`src/rtl/uart_prog_loader.sv`:
```
// uart_prog_loader
// Receives a UART byte stream, packs bytes little-endian into words and
// writes them to consecutive instruction-memory addresses. Loading ends
// after END_MARKERS consecutive all-ones words. Framing/parity errors and
// writes beyond the last address are reported through sticky flags.
//
// Ports
//   clk         system clock, rising edge
//   resetn      asynchronous active-low reset
//   uart_rxd    UART receive line, idle high
//   load_en     loader enable; low aborts the frame and the partial word
//   byte_valid  one-cycle pulse per accepted byte
//   byte_data   last accepted byte
//   mem_we      one-cycle memory write strobe
//   mem_addr    word address of the write
//   mem_wdata   assembled word
//   write_done  sticky, end-of-program marker sequence seen
//   rx_err      sticky, framing or parity error seen
//   overflow    sticky, complete word arrived after memory was full
module uart_prog_loader #(
  parameter int CLK_HZ      = 50000000,
  parameter int BIT_RATE    = 9600,
  parameter int WORD_BYTES  = 4,
  parameter int ADDR_W      = 10,
  parameter int PARITY      = 0,
  parameter int END_MARKERS = 2
) (
  input  logic                    clk,
  input  logic                    resetn,
  input  logic                    uart_rxd,
  input  logic                    load_en,
  output logic                    byte_valid,
  output logic [7:0]              byte_data,
  output logic                    mem_we,
  output logic [ADDR_W-1:0]       mem_addr,
  output logic [8*WORD_BYTES-1:0] mem_wdata,
  output logic                    write_done,
  output logic                    rx_err,
  output logic                    overflow
);

  localparam int CPB   = CLK_HZ / BIT_RATE;
  localparam int DW    = 8 * WORD_BYTES;
  localparam int CNT_W = $clog2(CPB + 1);
  localparam int BC_W  = (WORD_BYTES > 1) ? $clog2(WORD_BYTES) : 1;
  localparam int MC_W  = $clog2(END_MARKERS + 1);

  localparam logic [CNT_W-1:0]  HALF_CNT  = CNT_W'(CPB / 2);
  localparam logic [CNT_W-1:0]  LAST_CNT  = CNT_W'(CPB - 1);
  localparam logic [BC_W-1:0]   LAST_BYTE = BC_W'(WORD_BYTES - 1);
  localparam logic [MC_W-1:0]   MARK_DONE = MC_W'(END_MARKERS);
  localparam logic [ADDR_W-1:0] ADDR_MAX  = '1;

  typedef enum logic [2:0] {
    S_IDLE, S_START, S_DATA, S_PAR, S_STOP, S_WAIT_HI
  } state_t;

  // Parity check over data plus received parity bit.
  function automatic logic parity_ok(input logic [7:0] d, input logic p);
    if (PARITY == 1)      return ~^{d, p};
    else if (PARITY == 2) return ^{d, p};
    else                  return 1'b1;
  endfunction

  logic             r_sync1, r_sync2;
  logic             w_rxs;
  state_t           r_state;
  logic [CNT_W-1:0] r_cnt;
  logic [2:0]       r_bit;
  logic [7:0]       r_shift;
  logic             r_par;
  logic             r_byte_valid;
  logic [7:0]       r_byte_data;
  logic             r_rx_err;

  logic [DW-1:0]     r_word;
  logic [BC_W-1:0]   r_bcnt;
  logic [ADDR_W-1:0] r_addr;
  logic [MC_W-1:0]   r_mcnt;
  logic [MC_W-1:0]   r_pend_mcnt;
  logic              r_full;
  logic              r_mem_we;
  logic [DW-1:0]     r_mem_wdata;
  logic              r_write_done;
  logic              r_overflow;

  logic [DW-1:0]     w_word;
  logic              w_last;
  logic [MC_W-1:0]   w_mark_next;

  // Synchroniser resets to the idle level so reset release never looks like a start bit.
  always_ff @(posedge clk or negedge resetn) begin
    if (!resetn) begin
      r_sync1 <= 1'b1;
      r_sync2 <= 1'b1;
    end else begin
      r_sync1 <= uart_rxd;
      r_sync2 <= r_sync1;
    end
  end

  assign w_rxs = r_sync2;

  // Receiver: start bit checked at half-bit, later bits sampled one full bit apart.
  always_ff @(posedge clk or negedge resetn) begin
    if (!resetn) begin
      r_state      <= S_IDLE;
      r_cnt        <= '0;
      r_bit        <= '0;
      r_shift      <= '0;
      r_par        <= 1'b0;
      r_byte_valid <= 1'b0;
      r_byte_data  <= '0;
      r_rx_err     <= 1'b0;
    end else begin
      r_byte_valid <= 1'b0;
      if (!load_en) begin
        r_state <= S_IDLE;
      end else begin
        case (r_state)
          S_IDLE: begin
            if (!w_rxs) begin
              r_state <= S_START;
              r_cnt   <= '0;
            end
          end
          S_START: begin
            if (r_cnt == HALF_CNT) begin
              r_cnt <= '0;
              r_bit <= '0;
              r_state <= w_rxs ? S_IDLE : S_DATA;
            end else begin
              r_cnt <= r_cnt + CNT_W'(1);
            end
          end
          S_DATA: begin
            if (r_cnt == LAST_CNT) begin
              r_cnt   <= '0;
              r_shift <= {w_rxs, r_shift[7:1]};
              r_bit   <= r_bit + 3'd1;
              if (r_bit == 3'd7) r_state <= (PARITY != 0) ? S_PAR : S_STOP;
            end else begin
              r_cnt <= r_cnt + CNT_W'(1);
            end
          end
          S_PAR: begin
            if (r_cnt == LAST_CNT) begin
              r_cnt   <= '0;
              r_par   <= w_rxs;
              r_state <= S_STOP;
            end else begin
              r_cnt <= r_cnt + CNT_W'(1);
            end
          end
          S_STOP: begin
            if (r_cnt == LAST_CNT) begin
              r_cnt <= '0;
              if (w_rxs && parity_ok(r_shift, r_par)) begin
                r_byte_valid <= 1'b1;
                r_byte_data  <= r_shift;
                r_state      <= S_IDLE;
              end else begin
                r_rx_err <= 1'b1;
                // A low stop bit may be a break; wait for the line to return high.
                r_state  <= w_rxs ? S_IDLE : S_WAIT_HI;
              end
            end else begin
              r_cnt <= r_cnt + CNT_W'(1);
            end
          end
          S_WAIT_HI: begin
            if (w_rxs) r_state <= S_IDLE;
          end
          default: r_state <= S_IDLE;
        endcase
      end
    end
  end

  // Word as it will look with the current byte inserted at its lane.
  always_comb begin
    w_word = r_word;
    w_word[8*int'(r_bcnt) +: 8] = r_byte_data;
    w_last = (r_bcnt == LAST_BYTE);
    w_mark_next = (&w_word) ? (r_mcnt + MC_W'(1)) : '0;
  end

  // Assembly/write. The write decision (and write_done) is registered with
  // mem_we; the address and marker count advance during the mem_we cycle.
  always_ff @(posedge clk or negedge resetn) begin
    if (!resetn) begin
      r_word       <= '0;
      r_bcnt       <= '0;
      r_addr       <= '0;
      r_mcnt       <= '0;
      r_pend_mcnt  <= '0;
      r_full       <= 1'b0;
      r_mem_we     <= 1'b0;
      r_mem_wdata  <= '0;
      r_write_done <= 1'b0;
      r_overflow   <= 1'b0;
    end else begin
      r_mem_we <= 1'b0;
      if (r_mem_we) begin
        if (r_addr == ADDR_MAX) r_full <= 1'b1;
        else                    r_addr <= r_addr + ADDR_W'(1);
        r_mcnt <= r_pend_mcnt;
      end
      if (!load_en) begin
        r_word <= '0;
        r_bcnt <= '0;
      end else if (r_byte_valid && !r_write_done) begin
        if (w_last) begin
          r_word <= '0;
          r_bcnt <= '0;
          if (r_full) begin
            r_overflow <= 1'b1;
          end else begin
            r_mem_we    <= 1'b1;
            r_mem_wdata <= w_word;
            r_pend_mcnt <= w_mark_next;
            if (w_mark_next == MARK_DONE) r_write_done <= 1'b1;
          end
        end else begin
          r_word <= w_word;
          r_bcnt <= r_bcnt + BC_W'(1);
        end
      end
    end
  end

  assign byte_valid = r_byte_valid;
  assign byte_data  = r_byte_data;
  assign mem_we     = r_mem_we;
  assign mem_addr   = r_addr;
  assign mem_wdata  = r_mem_wdata;
  assign write_done = r_write_done;
  assign rx_err     = r_rx_err;
  assign overflow   = r_overflow;

endmodule

```
`config.mk`:
```
export PLATFORM = asap7
export DESIGN_NAME = uart_prog_loader
export DESIGN_NICKNAME = d
export VERILOG_FILES = /design/src/rtl/uart_prog_loader.sv
export SDC_FILE = /design/constraint.sdc
export NUM_CORES = 1
export LEC_CHECK = 0
export ABC_AREA = 1
export ABC_CLOCK_PERIOD_IN_PS = 280
export BUFFER_PORTS_ARGS = -buffer_cell BUFx4_ASAP7_75t_R
export CORE_UTILIZATION = 56
export CORNER = TC
export CTS_BUF_LIST = BUFx8_ASAP7_75t_R
export DETAILED_ROUTE_END_ITERATION = 8
export GPL_ROUTABILITY_DRIVEN = 0
export PLACE_DENSITY = 0.79
export SETUP_SLACK_MARGIN = 5.0
export SLEW_MARGIN = 20
export SYNTH_ARGS = -nofsm -noshare
export SYNTH_HDL_FRONTEND = slang
export SYNTH_SLANG_ARGS = --single-unit
```
`constraint.sdc`:
```
# times in ps, capacitances in fF
create_clock -name clk -period 280 [get_ports clk]
set_input_delay 70 -clock clk [delete_from_list [all_inputs] [get_ports clk]]
set_output_delay 70 -clock clk [all_outputs]
set_load 1 [all_outputs]
```
# After elaboration in Yosys (flattened, before gate mapping)
# Cells that the tools add are included.
dict set report word_totals {
  register_bits 123
  latch_bits 0
  ramBits 0
  mem_bits_ro 0
  out_inout_bits 55
  wordCells 104
  memories 0
}
dict set report op_classes {
  add_sub_neg 6
  mul 0
  div_mod_pow 0
  order_cmp 0
  n_eq_ne 22
  n_shift 2
  mux 34
  bitwise 3
  n_reduce_logical 18
}
# op n
set ops {}
lappend ops {{32-bit 2-to-1 mux} 3}
lappend ops {{13-bit 2-to-1 mux} 3}
lappend ops {{13-bit case mux with 3 select lines} 1}
lappend ops {{3-bit 2-to-1 mux} 11}
lappend ops {{5-bit negation with 33-bit output} 1}
lappend ops {{8-bit by 33-bit variable shift with 32-bit output, first input constant} 1}
lappend ops {{8-bit by 33-bit variable part select with 32-bit output} 1}
lappend ops {{32-bit bitwise mux} 1}
lappend ops {{32-bit AND reduction} 1}
lappend ops {{3-bit != test, second input constant} 7}
lappend ops {{4-bit AND reduction} 5}
lappend ops {{3-bit case mux with 6 select lines} 1}
lappend ops {{13-bit by 1-bit adder with 13-bit output, second input constant} 1}
lappend ops {{13-bit by 12-bit == test with 1-bit output, second input constant} 1}
lappend ops {{13-bit == test, second input constant} 1}
lappend ops {{10-bit by 1-bit adder with 10-bit output, second input constant} 1}
lappend ops {{10-bit == test, second input constant} 1}
lappend ops {{2-bit 2-to-1 mux} 5}
lappend ops {{3-bit == test, second input constant} 3}
lappend ops {{1-bit 2-to-1 mux} 8}
lappend ops {{7-bit AND reduction} 1}
lappend ops {{3-bit by 2-bit == test with 1-bit output, second input constant} 2}
lappend ops {{2-bit != test, second input constant} 3}
lappend ops {{3-bit case mux with 2 select lines} 1}
lappend ops {{15 further kinds} 21}

# Longest topological paths before layout
# Gate-level depths: netlist of run 1.
dict set report depth {
  ltp_word 7
  ltp_mapped 11
}

# Worst setup path after synthesis of run 1
# Ideal clock, no wire load.
dict set report synth_timing {
  path_kind {register to register}
  start {register r_addr[0] (netlist: mem_addr[0])}
  end {register r_addr[0] (netlist: mem_addr[0])}
  setup_ps 19.0
  t_arrival_ps 276.7
  slack_ps -15.7
  stages_incl_launch_ff 9
  path_cell_list {DFFASRHQNx1 NOR2x1 NAND2x1 NOR2x1 NAND2x1 NOR2x2 NAND3x2 OAI21x1 XOR2x2}
}
dict set report synth_between {
  elab_chain_cells 3
  elab_cells_between_ends 4
  classes_between {1 x add/sub; 1 x eq/ne; 1 x bitwise; 1 x reduce/logical}
}
# item line
set synth_rtl {}
lappend synth_rtl {{start: declaration} 78} ;# logic [ADDR_W-1:0] r_addr;
lappend synth_rtl {{start signal: assignment} 206} ;# else r_addr <= r_addr + ADDR_W'(1);
lappend synth_rtl {{parallel branches: the longest is 3 deep, another holds 10-bit by 1-bit adder with 10-bit output} --}
# Parallel ways; which one is timed is not known.
# A chain may end at the register's enable or synchronous reset.

# Final worst setup path of run 1
dict set report layout_timing {
  start {register r_addr[1] (netlist: mem_addr[1])}
  end {register r_addr[7] (netlist: mem_addr[7])}
}
# The elaborated chain is that of the path after synthesis.

==> results of run 1 <==
==> kinds of logic after synthesis <==
| group | synth area share, % |
|---|---|
| AOI/OAI and AO/OA | 20.2 |
| xor gates and xnor gates | 1.61 |
| buffers and inverters | 8.70 |
| DFF | 46.7 |
| other | 0.0438 |
| and+or+nand+nor | 22.8 |
==> path summary, 6_finish.rpt <==
path / start / to / slack, ps / depth (start not counted)
hold / removal: uart_rxd / r_sync1 / 17 / 1
min in group asynchronous: resetn / mem_addr[5] / 23 / 1
max in group asynchronous: resetn / r_word[9] / 154 / 2
hold reg to reg: r_sync1 / r_sync2 / 47 / 1
setup / recovery: mem_addr[1] / mem_addr[7] / -10 / 10
setup reg to reg: mem_addr[1] / mem_addr[7] / -10 / 10
==> layer usage <==
metal	up-vias	track usage [%]	wire length (um)
M5	0	2.25	35
M1	2732	-	-
M3	409	24.3	1110
M2	3979	23.7	658
M4	46	2.79	185
M6	0	0	0
M7	-	0	0
==> cell usage after synthesis, types with 10 or more instances <==
master                     n
BUFx2_ASAP7_75t_R         15
INVx1_ASAP7_75t_R        127
AND2x2_ASAP7_75t_R        24
NAND2x1_ASAP7_75t_R       55
AO21x1_ASAP7_75t_R        55
AOI21x1_ASAP7_75t_R       21
XOR2x2_ASAP7_75t_R        10
DFFASRHQNx1_ASAP7_75t_R  123
OAI21x1_ASAP7_75t_R       75
AO32x1_ASAP7_75t_R        24
AND3x1_ASAP7_75t_R        15
NOR2x1_ASAP7_75t_R       107
==> sequential cells by signal (all words and copies together), names as in the netlist, 3 cells and up <==
name / cells
byte_data: 8
mem_addr: 10
mem_wdata: 32
r_bit: 3
r_cnt: 13
r_shift: 8
r_state: 3
r_word: 32
==> area by class of cell <==
class,count,area (um^2)
Clock inverter,12,0.714
Fill cell,871,48.7
Multi-Input combinational cell,436,45.4
Timing Repair Buffer,169,16.7
Tie cell,123,5.38
Sequential cell,123,46.6
Tap cell,98,2.86
Clock buffer,19,3.32
Inverter,133,6.09
==> power by group <==
part | internal, mW | leakage, nW | total [mW] | switching, mW
logic | 0.113 | 90.8 | 0.282 | 0.169
registers | 0.381 | 20.4 | 0.404 | 0.0234
clock network | 0.240 | 5.18 | 0.436 | 0.196
total | 0.733 | 116 | 1.12 | 0.388
==> what timing repair did <==
action / 4_1_cts / 5_1_grt
pin swaps: 11 / 23
hold endpoints to repair: 0 / 0
gates resized for setup: 11 / 12
setup buffers: 11 / 8
endpoints found under the setup margin: 40 / 42
gates cloned: 2 / 0
==> worst max-delay path, delay by kind of cell (launching register included) <==
family	cells	cell delay [ps]
DFF	1	62
buffers and inverters	1	29
AOI/OAI and AO/OA	1	18
and+or+nand+nor	8	170
==> through the flow <==
step / setup WS [ps] / setup TNS (ps) / hold WS (ps)
after floorplan: -14.5 / -120 / 43.3
final: -9.73 / -38.2 / 16.6
after detailed placement: -14.9 / -95.7 / 48.4
after CTS: -6.74 / -25.4 / 14.3
after global placement: -6.50 / -20.3 / 47.1
after global routing: -20.7 / -216 / 11.7
==> out/results.ini, run 1 <==
[outcome]
outcome = complete, but fails checks
violated_checks = negative setup slack

[timing]
unrepaired_setup_endpoints_after_global_routing = yes
final_min_period_over_clock_period_pct = 103
finalHoldViolCount = 0
setup-violations-final = 7
finalWorstSetupSlack_ps = -9.73
worst_tran_pin_value_ps = 148
clock-skew-final_ps = 3.67
max_freq_mhz = 3450
maxSlewHeadroom_pct = 53.9
fin_crit_ps = 290
maxSlewViolCount = 0

[setup_path]
worst-endpoint-arrival_ps = 344
timing.critical_path.to_type = flop
critPathKind = flop to flop
slowest_delay_ps = 62
timing.critical_path.required_ps = 334
crit_path_top_delay_cell = DFFASRHQNx1_ASAP7_75t_R
critical_path.max_fanout = 6
start_kind = flop
path_cells = NOR2x1 -> NAND2x1 -> NOR2x1 -> NAND2x1 -> NOR2x2 -> NAND3x2 -> OAI21x1 -> BUFx3 -> NOR2x1 -> NOR2x1
cpMostUsedCell = NOR2x1_ASAP7_75t_R

[power_and_ir_drop]
totalPowerFinal_mw = 1.12
static-leakage-power_nw = 116
ir_drop_v = 0.00489
powerDensity_mw_per_mm2 = 8830

[floorplan]
boundaryPins = 59
die_h_um = 15.4
overall_die_area_um2 = 236
number_of_core_rows = 49
die_outline_width_um = 15.4
floorplan.initialDensity_pct = 56.8
placeableCoreArea_um2 = 176

[global_route]
overall_global_routing_usage_pct = 10.9
grt_start_max_net_pins = 49
grt_first_pass_wirelength_um = 3300
first_global_vias = 6859
grt-ovfl-total = 0

[placed_design]
port_buffers = 58
placed_area_um2 = 120
dp_cells = 1061
hpwl_um = 1520

[clocking]
cts_max_path_buffers = 2
inserted_clock_buffers = 17
path_clk_slew_ps = 14
cts_hold_buf = 0
insertion_delay_to_the_later_sink_of_the_worst_skew_pair_ps = 62
cts.sink_count = 123
cts_root_buf = BUFx8_ASAP7_75t_R
clock_tree.htree_level_count = 4
cts_tree = built

[finish]
final_net_count = 1007
count_of_inserted_antenna_diode_cells = 0
final_cell_mix = 125 x INVx1_ASAP7_75t_R, 123 x DFFASRHQNx1_ASAP7_75t_R, 123 x TIEHIx1_ASAP7_75t_R
layout.core_utilization_pct = 72.3
layout_commonest_cell = INVx1_ASAP7_75t_R
final_cell_count_no_fill = 1113
final_area_um2 = 127
post_route_cells_drive_above_1_share_pct = 27.6
syn_to_final_growth_pct = 27.2

[detailed_routing]
dr_total_vias = 7166
drt-wirelength-per-cell_um = 1.79
detailedRoute.firstPassIterationCount = 4
wirelength_um = 1990
drc = 0
vias_per_cell = 6.44
detailedRoute.firstIterationViolations = 166
antenna_violating_nets_post_route = 0

[yosys]
synth_seq_area_share_pct = 46.7
ys_seq_elements = 123
synth-warning-count = 1
netlist-cell-type-count = 35
ys_dominant_reg_cell = DFFASRHQNx1_ASAP7_75t_R
cell_type_with_the_highest_aggregate_area_in_the_netlist = DFFASRHQNx1_ASAP7_75t_R
per_instance_average_area_after_synthesis_um2 = 0.139
syn_area_um2 = 99.9
synthArstFlopShare_pct = 100
post_synth_main_area_contributors = DFFASRHQNx1_ASAP7_75t_R 47%, NOR2x1_ASAP7_75t_R 9.4%, OAI21x1_ASAP7_75t_R 8.8%, INVx1_ASAP7_75t_R 5.6%, AO21x1_ASAP7_75t_R 4.8%
syn_inst_count = 720
synth_top_cell_area_share_pct = 46.7

[worst_hold_path]
holdCritPathClass = input port to flop

[flow_run]
max_cap_viol_count = 0

(Power assumes the default switching activity.)
==> inputs of run 2 (changes only) <==
--- a/config.mk
+++ b/config.mk
@@ -14,6 +14,7 @@
 export DETAILED_ROUTE_END_ITERATION = 8
 export GPL_ROUTABILITY_DRIVEN = 0
 export PLACE_DENSITY = 0.79
+export REMOVE_ABC_BUFFERS = 1
 export SETUP_SLACK_MARGIN = 5.0
 export SLEW_MARGIN = 20
 export SYNTH_ARGS = -nofsm -noshare
==> run 2 against run 1 <==
The flow still finishes with violations (negative setup slack). Final area rose by 2.4%. Maximum frequency up 2.2%. Sequential power hardly changed. Register-to-register slack gained 6 ps. Flip-flop and latch count stayed put. Non-clock buffer count grew 20. Count of clock-buffer cells in the layout up 1. Die area did not move. Clock power increased by 3%. Global-route usage fell by 0.074 points. Via count up 1.1%. Critical path type unchanged.
==> out/results.ini, run 2 (synthesis results as in run 1) <==
[finish]
final_net_count = 1027  ; +2.0%
count_of_inserted_antenna_diode_cells = 0  ; unchanged
layout_commonest_cell = INVx1_ASAP7_75t_R
final_cell_mix = 127 x INVx1_ASAP7_75t_R, 123 x DFFASRHQNx1_ASAP7_75t_R, 123 x TIEHIx1_ASAP7_75t_R
syn_to_final_growth_pct = 30.3
layout.core_utilization_pct = 74.0  ; +1.8 points
multi_input_comb_area_um2 = 46.1  ; +1.6%
register_area_um2 = 46.6  ; unchanged
final_area_um2 = 130  ; +2.4%
final.fill_count = 816  ; -6.3%
post_route_cells_drive_above_1_share_pct = 30.2  ; +2.7 points

[floorplan]
die_outline_width_um = 15.4  ; unchanged
die_h_um = 15.4  ; unchanged
overall_die_area_um2 = 236  ; unchanged
placeableCoreArea_um2 = 176  ; unchanged
number_of_core_rows = 49  ; unchanged
floorplan.initialDensity_pct = 56.8  ; unchanged
boundaryPins = 59  ; unchanged

[flow_run]
max_cap_viol_count = 0  ; unchanged

[setup_path]
critical_path.max_fanout = 8  ; +2
start_kind = flop
path_cells = BUFx6f -> NAND2x2 -> BUFx12f -> NOR2x2 -> NOR2x1 -> NAND2x1 -> NOR2x1 -> NAND2x1 -> NOR2x1 -> NAND2x1 -> OAI22x1
timing.critical_path.required_ps = 319  ; -15 ps
timing.critical_path.to_type = flop
slowest_delay_ps = 65  ; +3 ps
count_of_buffer_and_inverter_cells_on_the_critical_path = 2  ; +1
critical-path-top-delay-family = simple AND/OR/NAND/NOR gates
crit_path_top_delay_cell = DFFASRHQNx1_ASAP7_75t_R
worst-endpoint-arrival_ps = 323  ; -21 ps
critPathKind = flop to flop

[timing]
fin_crit_ps = 283  ; -6.34 ps
maxSlewHeadroom_pct = 72.3  ; +18 points
max_freq_mhz = 3530  ; +2.2%
worst_tran_pin_value_ps = 88.8  ; -58.8 ps
unrepaired_setup_endpoints_after_global_routing = yes
final_min_period_over_clock_period_pct = 101  ; -2.3 points
maxSlewViolCount = 0  ; unchanged
setup-violations-final = 5  ; -2
clock-skew-final_ps = 6.62  ; +2.95 ps
finalHoldViolCount = 0  ; unchanged
finalWorstSetupSlack_ps = -3.39  ; +6.34 ps

[detailed_routing]
wirelength_um = 2040  ; +2.1%
detailedRoute.firstPassIterationCount = 3  ; -1
dr_total_vias = 7246  ; +1.1%
antenna_violating_nets_post_route = 0  ; unchanged
vias_per_cell = 6.40  ; -0.67%
drc = 0  ; unchanged
drt-wirelength-per-cell_um = 1.80  ; +0.30%
detailedRoute.firstIterationViolations = 151  ; -9.0%

[clocking]
cts.sink_count = 123  ; unchanged
cts_max_path_buffers = 2  ; unchanged
path_clk_slew_ps = 15  ; about the same
inserted_clock_buffers = 17  ; unchanged
clock_tree.htree_level_count = 4  ; unchanged
cts_root_buf = BUFx8_ASAP7_75t_R
cts_hold_buf = 0  ; unchanged
cts_tree = built
insertion_delay_to_the_later_sink_of_the_worst_skew_pair_ps = 64  ; +3 ps

[global_route]
overall_global_routing_usage_pct = 10.9  ; -0.074 points
grt_first_pass_wirelength_um = 3290  ; -0.18%
grt_start_max_net_pins = 34  ; -31%
first_global_vias = 6948  ; +1.3%
grt-ovfl-total = 0  ; unchanged

[worst_hold_path]
holdCritPathClass = input port to flop

[power_and_ir_drop]
ir_drop_v = 0.00458  ; -6.3%
static-leakage-power_nw = 124  ; +6.2%
powerDensity_mw_per_mm2 = 8760  ; -0.80%

[placed_design]
hpwl_um = 1490  ; -1.9%
placed_area_um2 = 121  ; +0.55%
port_buffers = 58  ; unchanged

[outcome]
outcome = complete, but fails checks
violated_checks = negative setup slack

[run 2: cell count changes in the layout (fill, tap and decap cells not counted), sizes merged]
cell / before / now
NAND2: 59 / 58
BUF: 188 / 209
[run 2: report_power, final]
group	internal, mW	switching, mW	leakage, nW
clock	0.251	0.196	5.39
sequential	0.380	0.0213	20.4
combinational	0.115	0.176	97.8
total	0.747	0.393	124
[run 2: final cells by class]
cell class	count	area share (%)
Timing Repair inverter	1	0.0448
Sequential cell	123	35.8
Clock buffer	20	2.69
Tie cell	123	4.14
Inverter	133	4.65
Timing Repair Buffer	189	14.5
Tap cell	98	2.20
Multi-Input combinational cell	435	35.4
Clock inverter	11	0.516
[run 2: per-stage QoR]
step | hold slack (ps) | setup slack (ps) | instances | setup TNS (ps) | power, mW
CTS | 14.0 | 1.40 | 1120 | 0 | 1.12
finish | 13.3 | -3.39 | 1133 | -8.71 | 1.14
global route | 9.38 | -10.7 | 1133 | -181 | 1.17
detailed placement | 47.8 | -6.87 | 1070 | -23.5 | 0.667
floorplan | 43.3 | -215 | 813 | -11205 | 0.590
global placement | 47.2 | 2.92 | 1070 | 0 | 0.661
[run 2: what timing repair did]
item                                    CTS  global route
setup buffers                            17            13
endpoints found under the setup margin   27            61
gates resized for setup                  24            21
pin swaps                                17            25
cloned                                    2             0
[run 2: layer usage]
layer  up-vias  GRT usage [%]  wire (um)
M1        2770              -          -
M2        3989           22.4        656
M3         428           25.1       1150
M4          59           2.47        174
M5           0           2.62         52
M6           0              0          0
M7           -              0          0
[run 2: worst paths after layout]
kind                            slack [ps]  cells past startpoint  startpoint              to
worst max-delay path                    -3                     11   r_bcnt[0]  r_pend_mcnt[0]
worst min-delay path                    13                      1    uart_rxd         r_sync1
worst max register to register          -3                     11   r_bcnt[0]  r_pend_mcnt[0]
worst min register to register          46                      1     r_sync1         r_sync2
max in group asynchronous              184                      2      resetn      r_word[15]
min in group asynchronous               19                      1      resetn   mem_wdata[21]
[run 2: worst reg2reg max path: stages, from the launching register on]
cell,delay [ps]
DFFASRHQNx1_ASAP7_75t_R,65
BUFx6f_ASAP7_75t_R,29
NAND2x2_ASAP7_75t_R,15
BUFx12f_ASAP7_75t_R,24
NOR2x2_ASAP7_75t_R,15
NOR2x1_ASAP7_75t_R,18
NAND2x1_ASAP7_75t_R,13
NOR2x1_ASAP7_75t_R,16
NAND2x1_ASAP7_75t_R,13
NOR2x1_ASAP7_75t_R,19
NAND2x1_ASAP7_75t_R,18
OAI22x1_ASAP7_75t_R,16
